==> config.mk <==
export PLATFORM = asap7
export DESIGN_NAME = rc_car_motion_ctrl
export DESIGN_NICKNAME = d
export VERILOG_FILES = /design/src/rtl/rc_car_motion_ctrl.sv
export SDC_FILE = /design/constraint.sdc
export NUM_CORES = 1
export LEC_CHECK = 0
export BUFFER_PORTS_ARGS = -buffer_cell BUFx3_ASAP7_75t_R
export CAP_MARGIN = 20
export CORE_MARGIN = 3
export CORE_UTILIZATION = 35
export CORNER = BC
export DETAILED_ROUTE_END_ITERATION = 12
export REMOVE_ABC_BUFFERS = 1
export SETUP_SLACK_MARGIN = 20.0
export SLEW_MARGIN = 20
export SYNTH_ARGS = -nofsm -noshare
export SYNTH_HDL_FRONTEND = slang
export SYNTH_SLANG_ARGS = --single-unit
==> constraint.sdc <==
# times in ps, capacitances in fF
create_clock -name clk -period 270 [get_ports clk]
set_input_delay 13.5 -clock clk [delete_from_list [all_inputs] [get_ports clk]]
set_output_delay 13.5 -clock clk [all_outputs]
set_load 5 [all_outputs]
==> src/rtl/rc_car_motion_ctrl.sv <==
// rc_car_motion_ctrl: turns decoded UART command bytes into a registered drive
// state. Per-direction obstacle sensors are debounced, and motion toward a
// detected obstacle is blocked. Includes a command watchdog and timed turns
// that return to the heading held before the turn.
module rc_car_motion_ctrl #(
  parameter logic [7:0] CMD_UP    = 8'h71,
  parameter logic [7:0] CMD_DOWN  = 8'h77,
  parameter logic [7:0] CMD_LEFT  = 8'h65,
  parameter logic [7:0] CMD_RIGHT = 8'h72,
  parameter logic [7:0] CMD_ESTOP = 8'h74,
  parameter int         DEBOUNCE  = 4,
  parameter int         TIMEOUT   = 1000,
  parameter int         TURN_LEN  = 50
) (
  input  logic       clk,
  input  logic       rst,
  input  logic [7:0] cmd_data,
  input  logic       cmd_valid,
  input  logic [1:0] obst,
  output logic [2:0] state,
  output logic       is_crush,
  output logic [1:0] crush_dir,
  output logic       cmd_reject,
  output logic       timeout_stop
);

  localparam int WD_W      = (TIMEOUT > 0) ? $clog2(TIMEOUT + 1) : 1;
  localparam int TC_W      = (TURN_LEN > 0) ? $clog2(TURN_LEN + 1) : 1;
  localparam int WD_LAST   = (TIMEOUT > 0) ? TIMEOUT - 1 : 0;
  localparam int TURN_LAST = (TURN_LEN > 0) ? TURN_LEN - 1 : 0;
  localparam logic [7:0] DEB_MAX = 8'(DEBOUNCE);

  typedef enum logic [2:0] {
    S_STOP  = 3'b000,
    S_FWD   = 3'b001,
    S_BWD   = 3'b010,
    S_LEFT  = 3'b011,
    S_RIGHT = 3'b100
  } drive_e;

  drive_e            state_q, state_d;
  drive_e            saved_q, saved_d;
  logic [7:0]        deb_cnt_q [2];
  logic [7:0]        deb_cnt_d [2];
  logic [1:0]        dir_d;
  logic [WD_W-1:0]   wd_q, wd_d;
  logic [TC_W-1:0]   tc_q, tc_d;
  logic              reject_d, tstop_d, turn_start;

  logic cmd_up, cmd_dn, cmd_left, cmd_right, cmd_stop;
  logic up_ok, dn_ok, accepted, refuse;
  logic is_turn, legal, crash_stop, wd_fire, turn_exp;

  assign state = state_q;

  // Command decode and per-edge event conditions
  assign cmd_up     = cmd_valid && (cmd_data == CMD_UP);
  assign cmd_dn     = cmd_valid && (cmd_data == CMD_DOWN);
  assign cmd_left   = cmd_valid && (cmd_data == CMD_LEFT);
  assign cmd_right  = cmd_valid && (cmd_data == CMD_RIGHT);
  assign cmd_stop   = cmd_valid && (cmd_data == CMD_ESTOP);
  assign up_ok      = cmd_up && !crush_dir[0];
  assign dn_ok      = cmd_dn && !crush_dir[1];
  assign refuse     = (cmd_up && crush_dir[0]) || (cmd_dn && crush_dir[1]);
  assign accepted   = cmd_stop || up_ok || dn_ok || cmd_left || cmd_right;
  assign is_turn    = (state_q == S_LEFT) || (state_q == S_RIGHT);
  assign legal      = (state_q == S_STOP) || (state_q == S_FWD) ||
                      (state_q == S_BWD) || is_turn;
  assign crash_stop = ((state_q == S_FWD) && crush_dir[0]) ||
                      ((state_q == S_BWD) && crush_dir[1]);
  assign wd_fire    = (TIMEOUT != 0) && (state_q != S_STOP) &&
                      (wd_q == WD_W'(WD_LAST));
  assign turn_exp   = (TURN_LEN != 0) && is_turn && (tc_q == TC_W'(TURN_LAST));

  // Debounce next-state: count consecutive high samples, flag at DEBOUNCE
  always_comb begin
    for (int i = 0; i < 2; i++) begin
      deb_cnt_d[i] = 8'd0;
      dir_d[i]     = 1'b0;
      if (obst[i]) begin
        deb_cnt_d[i] = (deb_cnt_q[i] == DEB_MAX) ? deb_cnt_q[i] : deb_cnt_q[i] + 8'd1;
        dir_d[i]     = crush_dir[i] || ((deb_cnt_q[i] + 8'd1) >= DEB_MAX);
      end
    end
  end

  // Drive FSM next-state with ESTOP > crash > watchdog > command > turn expiry
  always_comb begin
    state_d    = state_q;
    saved_d    = saved_q;
    tstop_d    = 1'b0;
    turn_start = 1'b0;
    reject_d   = refuse;
    if (!legal) begin
      state_d = S_STOP;
    end else if (cmd_stop || crash_stop) begin
      state_d = S_STOP;
    end else if (wd_fire) begin
      state_d = S_STOP;
      tstop_d = 1'b1;
    end else if (up_ok) begin
      state_d = S_FWD;
    end else if (dn_ok) begin
      state_d = S_BWD;
    end else if (cmd_left || cmd_right) begin
      state_d    = cmd_left ? S_LEFT : S_RIGHT;
      turn_start = 1'b1;
      if ((state_q == S_FWD) || (state_q == S_BWD)) saved_d = state_q;
      else if (!is_turn)                            saved_d = S_STOP;
    end else if (turn_exp) begin
      if (((saved_q == S_FWD) && crush_dir[0]) || ((saved_q == S_BWD) && crush_dir[1]))
        state_d = S_STOP;
      else
        state_d = saved_q;
    end
  end

  // Watchdog and turn counter next values
  always_comb begin
    wd_d = wd_q + WD_W'(1);
    if (accepted || (state_q == S_STOP) || wd_fire || (TIMEOUT == 0)) wd_d = '0;
    tc_d = tc_q;
    if (turn_start)                                tc_d = '0;
    else if (is_turn && (tc_q != TC_W'(TURN_LAST))) tc_d = tc_q + TC_W'(1);
  end

  // State, flags, counters and output pulses
  always_ff @(posedge clk) begin
    if (rst) begin
      state_q      <= S_STOP;
      saved_q      <= S_STOP;
      deb_cnt_q[0] <= 8'd0;
      deb_cnt_q[1] <= 8'd0;
      crush_dir    <= 2'b00;
      is_crush     <= 1'b0;
      wd_q         <= '0;
      tc_q         <= '0;
      cmd_reject   <= 1'b0;
      timeout_stop <= 1'b0;
    end else begin
      state_q      <= state_d;
      saved_q      <= saved_d;
      deb_cnt_q[0] <= deb_cnt_d[0];
      deb_cnt_q[1] <= deb_cnt_d[1];
      crush_dir    <= dir_d;
      is_crush     <= |dir_d;
      wd_q         <= wd_d;
      tc_q         <= tc_d;
      cmd_reject   <= reject_d;
      timeout_stop <= tstop_d;
    end
  end

endmodule

==> metrics list, run 1 <==
- Master of the slowest instance on the critical path: DFFHQNx1_ASAP7_75t_R
- Of the total power, the clock network draws 0.382.
* Sequential share of the synthesized area: 0.4058
- Overall die width: 15.29 um
- Dominant cell type by area after synthesis: DFFHQNx1_ASAP7_75t_R
* Register area: 12.25 sq um
- Setup repair after global routing left no endpoint under its margin.
* Number of global-route vias before repair: 1959
- CTS-repair resized insts: 0
* Longest Clk Path Bufs: 2
* Pin slew with the least headroom to its limit: 54.66 ps
- Reg clk slew, reported paths: 30 ps
* Type of the tightest min-delay check: input port to flip-flop
* Type of the worst setup path: flip-flop to flip-flop
- Leaving out fill and tap cells, the most frequent cell in the layout is DFFHQNx1_ASAP7_75t_R.
- Across the run, the number of max-cap violations was 0.
* Overflow left after global routing: 0
- The analysis attributes to cell leakage a power of 0.02233 uW.
- Drt total wl: 529 um
- Setup violations remaining at the end of the flow were counted as 0.
- Period minus WS final: 227.2 ps
* Mapped Avg Cell Area: 0.1295 sq um
* Result of the run: completed
* Sinks on the clock net: 42
- Timing-limited maximum frequency: 4402 MHz
* Detailed-router iteration count before antenna repair: 4
- The share of total power dissipated in sequential elements is 0.561.
- After synthesis the netlist holds a flip-flop and latch count of 42.
* Final routed wire length divided by cell count: 1.603 um
- Entering global routing, the biggest net connects 14 pins.
* Most frequent cells in the layout: DFFHQNx1_ASAP7_75t_R, INVx1_ASAP7_75t_R, AND3x1_ASAP7_75t_R
- Max H-tree Level: 2
- Antenna Diode Count: 0
- The netlist uses 28 different library cells.
- Combinational share of power: 0.057
* Proportion of layout cells with a drive suffix above 1: 0.3371
* Critical Path Source Type: flip-flop
- STA classifies the critical path endpoint as a flip-flop.
* Die Ht: 15.29 um
- Layout-stage area growth over the synthesis result: 16.04%
- Wire length of the first global-routing pass: 866 um
- Worst skew pair latency: 41 ps
- The floorplan step defined a core boundary enclosing 82.27 sq um.
- Nets@finish: 276
- Final Instance Count excl. Fillers: 330
* Synth Instances: 233
* Clock tree from TritonCTS: built
* Slew HR: 0.8292
- The internal portion of the total power is 328.9 uW.
* Average via count per standard cell: 6.276
- Setup tns final: 0 ps
- Cells traversed along the worst timing path: OR3x2 -> OR4x1 -> OR5x1 -> OA21x2 -> AOI21x1 -> AND3x2
- Largest driver fanout on the critical path: 7
* Crit path DAT: 259 ps
- After synthesis, the cell types taking the most area are DFFHQNx1_ASAP7_75t_R, AND3x1_ASAP7_75t_R, AND2x2_ASAP7_75t_R.
- Number of buffers added on ports: 20
* Row count: 33
- Fill count: 432
* Switching part of the total power: 0.2219
- Vias post-DR: 2071
- Detailed placement ended at an HPWL of 414.9 um.
- Post-route antenna net violation count: 0
- Including well taps, the total number of placed cells is 316.
* Initial core utilization: 0.3668
- The worst-case IR drop observed on VDD is 4.078 mV.
- Remaining DRCs: 0
- Dividing the final minimum period by the clock period gives 0.8414.
- Clock tree synthesis selected as its root buffer the cell BUFx2_ASAP7_75t_R.
* GRT Overall Usage: 0.02807
- Buffers inserted during clock tree synthesis total 5.
- Of the post-synthesis cell area, the dominant cell type holds 0.4058.
- For this run, the slowest stage of the critical path takes 50 ps.
- Summed over all nets, the switching power comes to 93.77 uW.
* Required time at the endpoint of the critical path: 302 ps
- Top-Level Pins: 21
- The mapped netlist covers 30.18 sq um.
- The final count of hold timing violations was 0.
* Yosys warnings: 1
- For this block, the initial DRC count from the detailed router was 37.
* Fin Clk Skew: 4.367 ps
* Final Max Tran Viols: 0
* Number of setup buffers added after CTS: 0
- Pwr per Cell Area: 12070 nW/um^2
* Area used by multi-input combinational logic: 16.49 sq um
- Final RePlAce weighted congestion: 0.5442
* Total die area: 233.7 sq um
## flip-flops by register name, indices dropped and copies added, names as in the netlist
register,cells
timeout_stop,1
saved_q,2
tc_q,6
deb_cnt_q,16
is_crush,1
wd_q,10
crush_dir,2
state,3
cmd_reject,1
## synth_stat cells (all sizes together)
master / number
OR3: 13
OR5: 4
OAI21: 9
NOR2: 4
AND4: 6
OR4: 4
AOI21: 6
AND2: 17
XNOR2: 2
NOR3: 1
XOR2: 7
OA211: 6
AND3: 27
NAND3: 2
INV: 28
OA21: 9
AO22: 1
BUF: 3
AOI211: 3
NAND2: 15
AND5: 6
AO21: 11
OR2: 7
DFFHQN: 42
## critical path: cells and delay by family (launching register included)
kind	cells	cell delay (ps)
DFF	1	50
AOI/OAI and AO/OA	2	39
and+or+nand+nor	4	128
## layer usage
metal  part of all wire  routed length [um]  global-route usage  vias to the layer above
M7                    0                   0                   0                        -
M6                    0                   0                   0                        0
M2                 0.41                 215             0.05912                     1094
M3                 0.47                 248             0.05320                       82
M5                0.051                  27             0.01056                        0
M4                0.072                  38             0.01413                       20
M1                    -                   -                   -                      875
## area by class of cell
| class | count | share of cell area |
|---|---|---|
| clock inverters | 1 | 0.002082 |
| flip-flops and latches | 42 | 0.3497 |
| multi-input cells | 160 | 0.4709 |
| well taps | 66 | 0.05495 |
| inverters | 28 | 0.03497 |
| clock buffers | 7 | 0.02498 |
| repair buffers | 26 | 0.06245 |
## per-stage QoR
stage / power (uW) / util / hold slack (ps) / instance area [sq um] / setup WS [ps]
final: 422.7 / 0.4257 / 3.005 / 35.02 / 42.81
after global routing: 433.8 / 0.4257 / 1.017 / 35.02 / 37.59
after CTS: 425.5 / 0.4257 / 1.961 / 35.02 / 43.94
after detailed placement: 268.7 / 0.4088 / 25.01 / 33.64 / 44.50
after global placement: 268.6 / 0.4088 / 24.74 / 33.64 / 45.24
after floorplan: 259.6 / - / 8.765 / 29.96 / 55.36
## worst paths after layout
check	startpoint	end	slack (ps)	cells after the start
worst max-delay path	wd_q[0]	tc_q[4]	43	6
worst max register to register	wd_q[0]	tc_q[4]	43	6
worst min-delay path	obst[0]	deb_cnt_q[0][1]	3	4
worst min register to register	saved_q[0]	saved_q[0]	44	1
## logic make-up after synthesis
logic type | after synthesis | synth area share
buf+inv | 31 | 0.04783
flops | 42 | 0.4058
xor+xnor | 9 | 0.04783
simple gates | 106 | 0.3333
compound gates | 45 | 0.1652
## timing repair
item                       in CTS  in global routing
hold endpoints to repair       10                  0
setup endpoints to repair       0                  0
hold buffers                    6                  0
## power by group through the flow
stage / Clock, uW / Sequential [uW] / Combinational [uW]
after detailed placement: 0 / 246 / 22.3
after global placement: 0 / 246 / 22.2
final: 161 / 237 / 24.3
after CTS: 164 / 237 / 24.3
after floorplan: 0 / 246 / 13.5
after global routing: 171 / 237 / 25.6
No activity file was read; power rests on OpenSTA's default activity.
==> inputs of run 2 (changes only) <==
ABC_AREA = 1   (was not set)
clock period = 230 ps   (was 270 ps; I/O delays follow)
==> run 2 against run 1 <==
  * Via count rose by 6.2%
  * Non-clock buffer count fell by 1
  * Routed wire length is 6.8% higher
  * Critical path depth rose by 2
  * Total power rose by 26%
  * Critical endpoint is now wd_q[8]
  * Flip-flop and latch count did not move
  * Largest cell class unchanged
  * Worst hold slack lost 0.28 ps
  * Worst setup slack got worse by 9.1 ps
  * Clock skew grew 0.90 ps
  * Register-to-register slack worse by 9 ps
  * Critical path type unchanged
  * Fmax increased by 16%
  * Die area increased by 13%
==> metrics list, run 2 <==
- The flow ran to the end, and the final reports show no timing, DRC or antenna violations.
- Launch point of the worst path: wd_q[0]
- The worst setup path is launched from a flip-flop.
* Routed wl M4: 39 um
* Sort of element at the end of the critical path: flip-flop
- The startpoint identified for the worst hold timing path is rst.
* Fill count: 533
* Largest driver fanout on the critical path: 9
- At the worst endpoint, the arrival time is 227 ps.
* Slew HR: 0.8323
- Cell family with most CP delay: simple AND/OR/NAND/NOR gates
- Period minus WS final: 196.3 ps
- Type of the worst setup path: flip-flop to flip-flop
- Dominant cell type by area after synthesis: DFFHQNx1_ASAP7_75t_R
* Area used by multi-input combinational logic: 22.06 sq um
* Nets@finish: 347
* Utilization after layout: 0.4143
* M3 wire len: 257 um
- Cells traversed along the worst timing path: NOR2x1 -> NAND2x1 -> NOR2x1 -> NAND2x2 -> NAND2x1 -> NOR3x1 -> NAND2x2 -> NOR2x1
- The top cell types in the final layout, fill and taps aside, are NOR2x1_ASAP7_75t_R, INVx1_ASAP7_75t_R, NAND2x1_ASAP7_75t_R.
- Antenna Diode Count: 0
* Top-Level Pins: 21
* Yosys warnings: 1
* Reg2reg path depth: 8
- For this run, the total global-route usage over all layers was measured as 0.02787.
- In the synthesized netlist, the number of instances is 303.
- Ranked by instance count, the synthesized netlist is headed by NOR2x1_ASAP7_75t_R, INVx1_ASAP7_75t_R, NAND2x1_ASAP7_75t_R.
* Initial core utilization: 0.3618
- For this run, asynchronously set or reset flops after synthesis account for 0.
- For the pin with the worst max-slew slack, the measured transition is 53.68 ps.
- Setup repair after global routing left no endpoint under its margin.
- Uppermost routed layer: M5
- Yosys reg bits: 42
* Number of library cell types mapped by synthesis: 25
- Number of buffers added on ports: 20
- For this design the static power due to leakage is 0.02638 uW.
- TritonCTS built the clock tree.
* Detailed-router iteration count before antenna repair: 3
- The detailed router placed 2199 vias in this run.
* Fin Clk Skew: 5.262 ps
- A synthesized cell averages 0.1217 sq um.
- The number of gates resized after CTS was 0.
- For this run, design rule violations remaining after detail routing come to 0.
- Origin of the critical flop-to-flop path: wd_q[0]
- Hold-critical path endpoint: saved_q[1]
- CTS placed an instance of BUFx2_ASAP7_75t_R at the clock tree root.
- The routed design has 565 um of wire.
- The congestion estimate from routability-driven global placement came to 0.5022.
- Max-cap violations in this run came to 0.
- Reg2Reg Capture Point: wd_q[8]
- The clock reaches the later pin of the worst-skew pair after 42 ps.
- The register with the most flip-flops in the layout has 16 of them.
* Final period util: 0.8535
* Length of routed wiring on M2: 246 um
- Of the cells placed in the final design, the portion with a size suffix greater than 1 is 0.2716.
* Pin count of the biggest net entering global routing: 14
- The largest registers in the layout are deb_cnt_q x16, wd_q x10, tc_q x6.
- Dividing the detail-routed via count by the number of cells gives 5.377.
- The share of the Yosys chip area taken by registers is 0.3320.
* Predominant post-synthesis flop cell: DFFHQNx1_ASAP7_75t_R
- Placeable core area: 102.0 sq um
- Summed instance area of the synthesized netlist: 36.89 sq um
- Number of global-route vias before repair: 2168
- The clock passes through at most 2 buffers.
- Master of the slowest instance on the critical path: DFFHQNx1_ASAP7_75t_R
- The final count of hold timing violations came to 0.
- On the worst path, the slowest cell contributes a delay of 49 ps.
- Max H-tree Level: 2
- Overall die width: 16.27 um
* Pwr per Cell Area: 12590 nW/um^2
- Total die area: 264.6 sq um
* Most frequently used cell type in the post-synthesis netlist: NOR2x1_ASAP7_75t_R
* Final routed wire length divided by cell count: 1.381 um
* Timing-limited maximum frequency: 5094 MHz
- Clock-pin slew was measured on the worst setup and hold paths at 31 ps.
- Row count: 37
- Total clock buffers created by CTS: 5
- Detailed placement ended at an HPWL of 474.9 um.
* Die Ht: 16.27 um
- Buffer and inverter count on the worst path: 0
- Registers take 12.25 sq um.
- At the worst endpoint, the required time is 260 ps.
- Among the stages of the critical path, the cell type that occurs most often is NOR2x1_ASAP7_75t_R.
- The max-slew violation count is 0.
* Setup tns final: 0 ps
* Ranking of synthesized cells by area: DFFHQNx1_ASAP7_75t_R, NOR2x1_ASAP7_75t_R, NAND2x1_ASAP7_75t_R
- Commonest non-fill, non-tap cell in the layout: NOR2x1_ASAP7_75t_R
- Of the post-synthesis cell area, the dominant cell type holds 0.3320.
* Overflow left after global routing: 0
* Reg with most FFs: deb_cnt_q
- In this run the remaining antenna-violating nets after routing total 0.
- Maximum vdd drop: 3.749 mV
- R2R Setup Slk: 34 ps
- Wire length of the first global-routing pass: 967 um
- Final hold slack: 2.730 ps
- WHS Path Cells: 4
- The clock net in this run drives a total of 42 sinks.
- DRT iter0 DRCs: 5
- Type of the tightest min-delay check: input port to flip-flop
- Compared with the post-synthesis result, the final layout area differs by 14.51%.
- Final count of negative-setup-slack endpoints: 0
run 2: stage by stage:
stage	area, sq um	std cells	worst slack [ps]	total power (uW)
after global routing	42.24	409	21.16	545.6
after floorplan	36.81	302	31.29	307.3
after detailed placement	40.72	396	33.50	318.9
final	42.24	409	33.69	531.9
after CTS	42.24	409	33.37	535.7
after global placement	40.72	396	35.62	318.9
run 2: logic make-up (layout without fill, tap and decap cells):
kind of cell    after synthesis  count (layout)  share of synthesized area
flops                        42              42                     0.3320
xor+xnor                     19              19                    0.08261
buf+inv                      55              87                    0.06996
simple gates                155             155                     0.4190
compound gates               32              32                    0.09644
run 2: how the worst max path moves through the flow:
stage	to	slack, ps	depth (start not counted)
CTS	wd_q[8]	33	8
detailed placement	tc_q[2]	33	9
global route	wd_q[8]	21	8
global placement	tc_q[2]	36	9
finish	wd_q[8]	34	8
floorplan	tc_q[2]	31	9
run 2: layer usage:
metal  global-route usage  vias up
M3                0.05154       49
M1                      -      990
M4                0.01314       18
M2                0.06125     1142
M5                0.01005        0
M6                      0        0
M7                      0        -
run 2: layout make-up:
| class | instances | area share |
|---|---|---|
| Multi-Input combinational cell | 206 | 0.5223 |
| Inverter | 54 | 0.05937 |
| Timing Repair Buffer | 25 | 0.05005 |
| Tap cell | 74 | 0.05109 |
| Clock buffer | 8 | 0.02727 |
| Sequential cell | 42 | 0.2900 |
run 2: report_power, final:
part / leakage (uW) / internal, uW / switching [uW]
Combinational: 0.0185 / 13.5 / 19.3
Sequential: 0.00692 / 275 / 1.70
Clock: 0.000989 / 127 / 95.2
run 2: repair_timing:
| action | CTS | global route |
|---|---|---|
| setup buffers | 0 | 0 |
| hold buffers | 5 | 0 |
| hold endpoints to repair | 16 | 0 |
run 2: worst min-delay path, cell delays in order:
cell and delay [ps]:
BUFx2_ASAP7_75t_R 10, BUFx3_ASAP7_75t_R 14, BUFx2_ASAP7_75t_R 15, AOI21x1_ASAP7_75t_R 6
==> inputs of run 3 (changes only) <==
CORE_UTILIZATION = 55   (was 35)
PLACE_DENSITY = 0.76   (was not set)
REMOVE_ABC_BUFFERS = not set   (was 1)
==> run 3 against run 2 <==
  * Total power is 12% lower
  * Critical endpoint is now tc_q[2]
  * Largest power group unchanged
  * Die area shrank 24%
  * Worst setup slack better by 1.9 ps
  * Flip-flop and latch count did not move
  * Core utilization up 23 points
  * Global-route usage increased by 0.66 points
  * Critical path type unchanged
  * Fmax up 0.95%
  * Highest routed layer unchanged
==> metrics list, run 3 (synthesized netlist as in run 2, its figures left out) <==
- Result of the run: completed
- Synthesized net count: 316
- In this run the deepest clock path goes through 2 buffers.
- R2R Setup Slk: 36 ps
* Wire length of the first global-routing pass: 930 um
- Reg with most FFs: deb_cnt_q
- Average via count per standard cell: 5.648
- Critical Path Source Type: flip-flop
- Cells traversed along the worst timing path: INVx2 -> OA21x2 -> INVx2 -> NAND2x1 -> NOR2x2 -> NAND2x2 -> NOR2x1 -> XOR2x2 -> NOR2x2
- Max H-tree Level: 2
* Overall die width: 14.19 um
- Buffer and inverter count on the worst path: 2
* Design Power: 469.9 uW
* Post-route antenna net violation count: 0
- Number of setup buffers added after CTS: 0
- From synthesis to final layout, the design area changed by 12.02%.
- Clock-pin slew was measured on the worst setup and hold paths at 27 ps.
- Buffers placed on the I/O ports in this run total 20.
* Type of the tightest min-delay check: input port to flip-flop
- Fin Clk Skew: 3.938 ps
- Number of global-route vias before repair: 2206
- Timing-limited maximum frequency: 5143 MHz
- Summed over all layers, the global routing overflow is 0.
- The number of antenna diodes in the final layout is 0.
* Required time at the endpoint of the critical path: 262 ps
- Clock root buffer: BUFx2_ASAP7_75t_R
* Detailed-router iteration count before antenna repair: 2
* Maximum single-stage delay on the critical path: 53 ps
- Pwr per Cell Area: 11370 nW/um^2
- The register with the most flip-flops in the layout has 16 of them.
- Master of the slowest instance on the critical path: DFFHQNx1_ASAP7_75t_R
* Clock tree from TritonCTS: built
- 21 I/O pins were placed.
* Crit path DAT: 226 ps
- Pin count of the biggest net entering global routing: 14
- After filler insertion, the fill cell instance count of the layout stands at 349.
- The library cell used most frequently in the layout, excluding fill and tap cells, is NOR2x1_ASAP7_75t_R.
- On the critical path the largest part of the delay comes from simple AND/OR/NAND/NOR gates.
* Vias post-DR: 2214
- The critical path is of the flip-flop to flip-flop type.
* Final Max Tran Viols: 0
- Slew HR: 0.8256
- Setup tns final: 0 ps
- The routed design could run at a clock period as short as 194.5 ps.
* Proportion of layout cells with a drive suffix above 1: 0.2695
- LEAKAGE: 0.02592 uW
* GRT Overall Usage: 0.03451
- Initial core utilization: 0.5777
* Remaining DRCs: 0
* Final count of negative-setup-slack endpoints: 0
- Maximum vdd drop: 3.548 mV
- The largest registers in the layout are deb_cnt_q x16, wd_q x10, tc_q x6.
* HPWL after detailed placement: 458.2 um
- Clock tree synthesis inserted a total of 5 buffers.
- Row count: 29
* Worst skew pair latency: 40 ps
- The tool flagged a number of max-cap violations equal to 0.
- The floorplan step defined a core boundary enclosing 63.85 sq um.
- Sort of element at the end of the critical path: flip-flop
- Total die area: 201.3 sq um
* Final period util: 0.8455
* Sinks on the clock net: 42
- Largest driver fanout on the critical path: 8
- Dividing the detail-routed wire length by the instance count gives 1.362 um.
- The die is 14.19 um tall.
- Drt total wl: 534 um
* Nets@finish: 346
* Final RePlAce weighted congestion: 0.5402
* Most frequent cells in the layout: NOR2x1_ASAP7_75t_R, INVx1_ASAP7_75t_R, NAND2x1_ASAP7_75t_R
* Pin slew with the least headroom to its limit: 55.80 ps
* DRT iter0 DRCs: 44
* Number of hold violations in the final report: 0
* Setup repair after global routing missed its margin: false
-- run 3: worst register-to-register path, stage delays in order (launching register included) --
cell and delay [ps]:
DFFHQNx1_ASAP7_75t_R 53, INVx2_ASAP7_75t_R 14, OA21x2_ASAP7_75t_R 24, INVx2_ASAP7_75t_R 7, NAND2x1_ASAP7_75t_R 14, NOR2x2_ASAP7_75t_R 23, NAND2x2_ASAP7_75t_R 15, NOR2x1_ASAP7_75t_R 9
XOR2x2_ASAP7_75t_R 23, NOR2x2_ASAP7_75t_R 7
-- run 3: area by class of cell --
cell class                      instances  area (sq um)  area share
Clock buffer                            7        0.6707     0.01623
Clock inverter                          1        0.1021    0.002470
Inverter                               54         2.508     0.06069
Multi-Input combinational cell        206         22.06      0.5339
Sequential cell                        42         12.25      0.2964
Tap cell                               58         1.691     0.04093
Timing Repair Buffer                   24         2.041     0.04940
-- run 3: power breakdown --
group / switching, uW / leakage (uW) / internal [uW]
Clock: 92.6 / 0.000571 / 68.3
Combinational: 19.0 / 0.0184 / 13.2
Sequential: 1.68 / 0.00692 / 275
-- run 3: metrics by stage --
step | instances | hold WS (ps) | util | setup WS, ps | cell area [sq um]
after floorplan | 303 | 23.86 | - | 31.29 | 36.89
after global placement | 380 | 23.48 | 0.6305 | 36.44 | 40.26
after detailed placement | 380 | 23.62 | 0.6305 | 33.90 | 40.26
after CTS | 392 | 0.2486 | 0.6472 | 35.71 | 41.32
after global routing | 392 | 0.2928 | 0.6472 | 25.87 | 41.32
final | 392 | 1.495 | 0.6472 | 35.55 | 41.32
-- run 3: worst paths after layout --
check,cells after the start,startpoint,to
setup / recovery,9,state[1],tc_q[2]
hold / removal,3,cmd_data[0],cmd_reject
setup reg to reg,9,state[1],tc_q[2]
hold reg to reg,1,wd_q[0],wd_q[0]
-- run 3: routing by layer --
metal,global-route usage,vias to the layer above,wire length [um],part of all wire
M2,0.07169,1149,214,0.40
M1,-,988,-,-
M3,0.06873,50,259,0.49
M4,0.01489,27,32,0.060
M7,0,-,0,0
M5,0.01211,0,27,0.051
M6,0,0,0,0
-- run 3: what timing repair did --
action / CTS / global route
hold buffers: 4 / 0
hold endpoints to repair: 15 / 0
resized for setup: 0 / 0
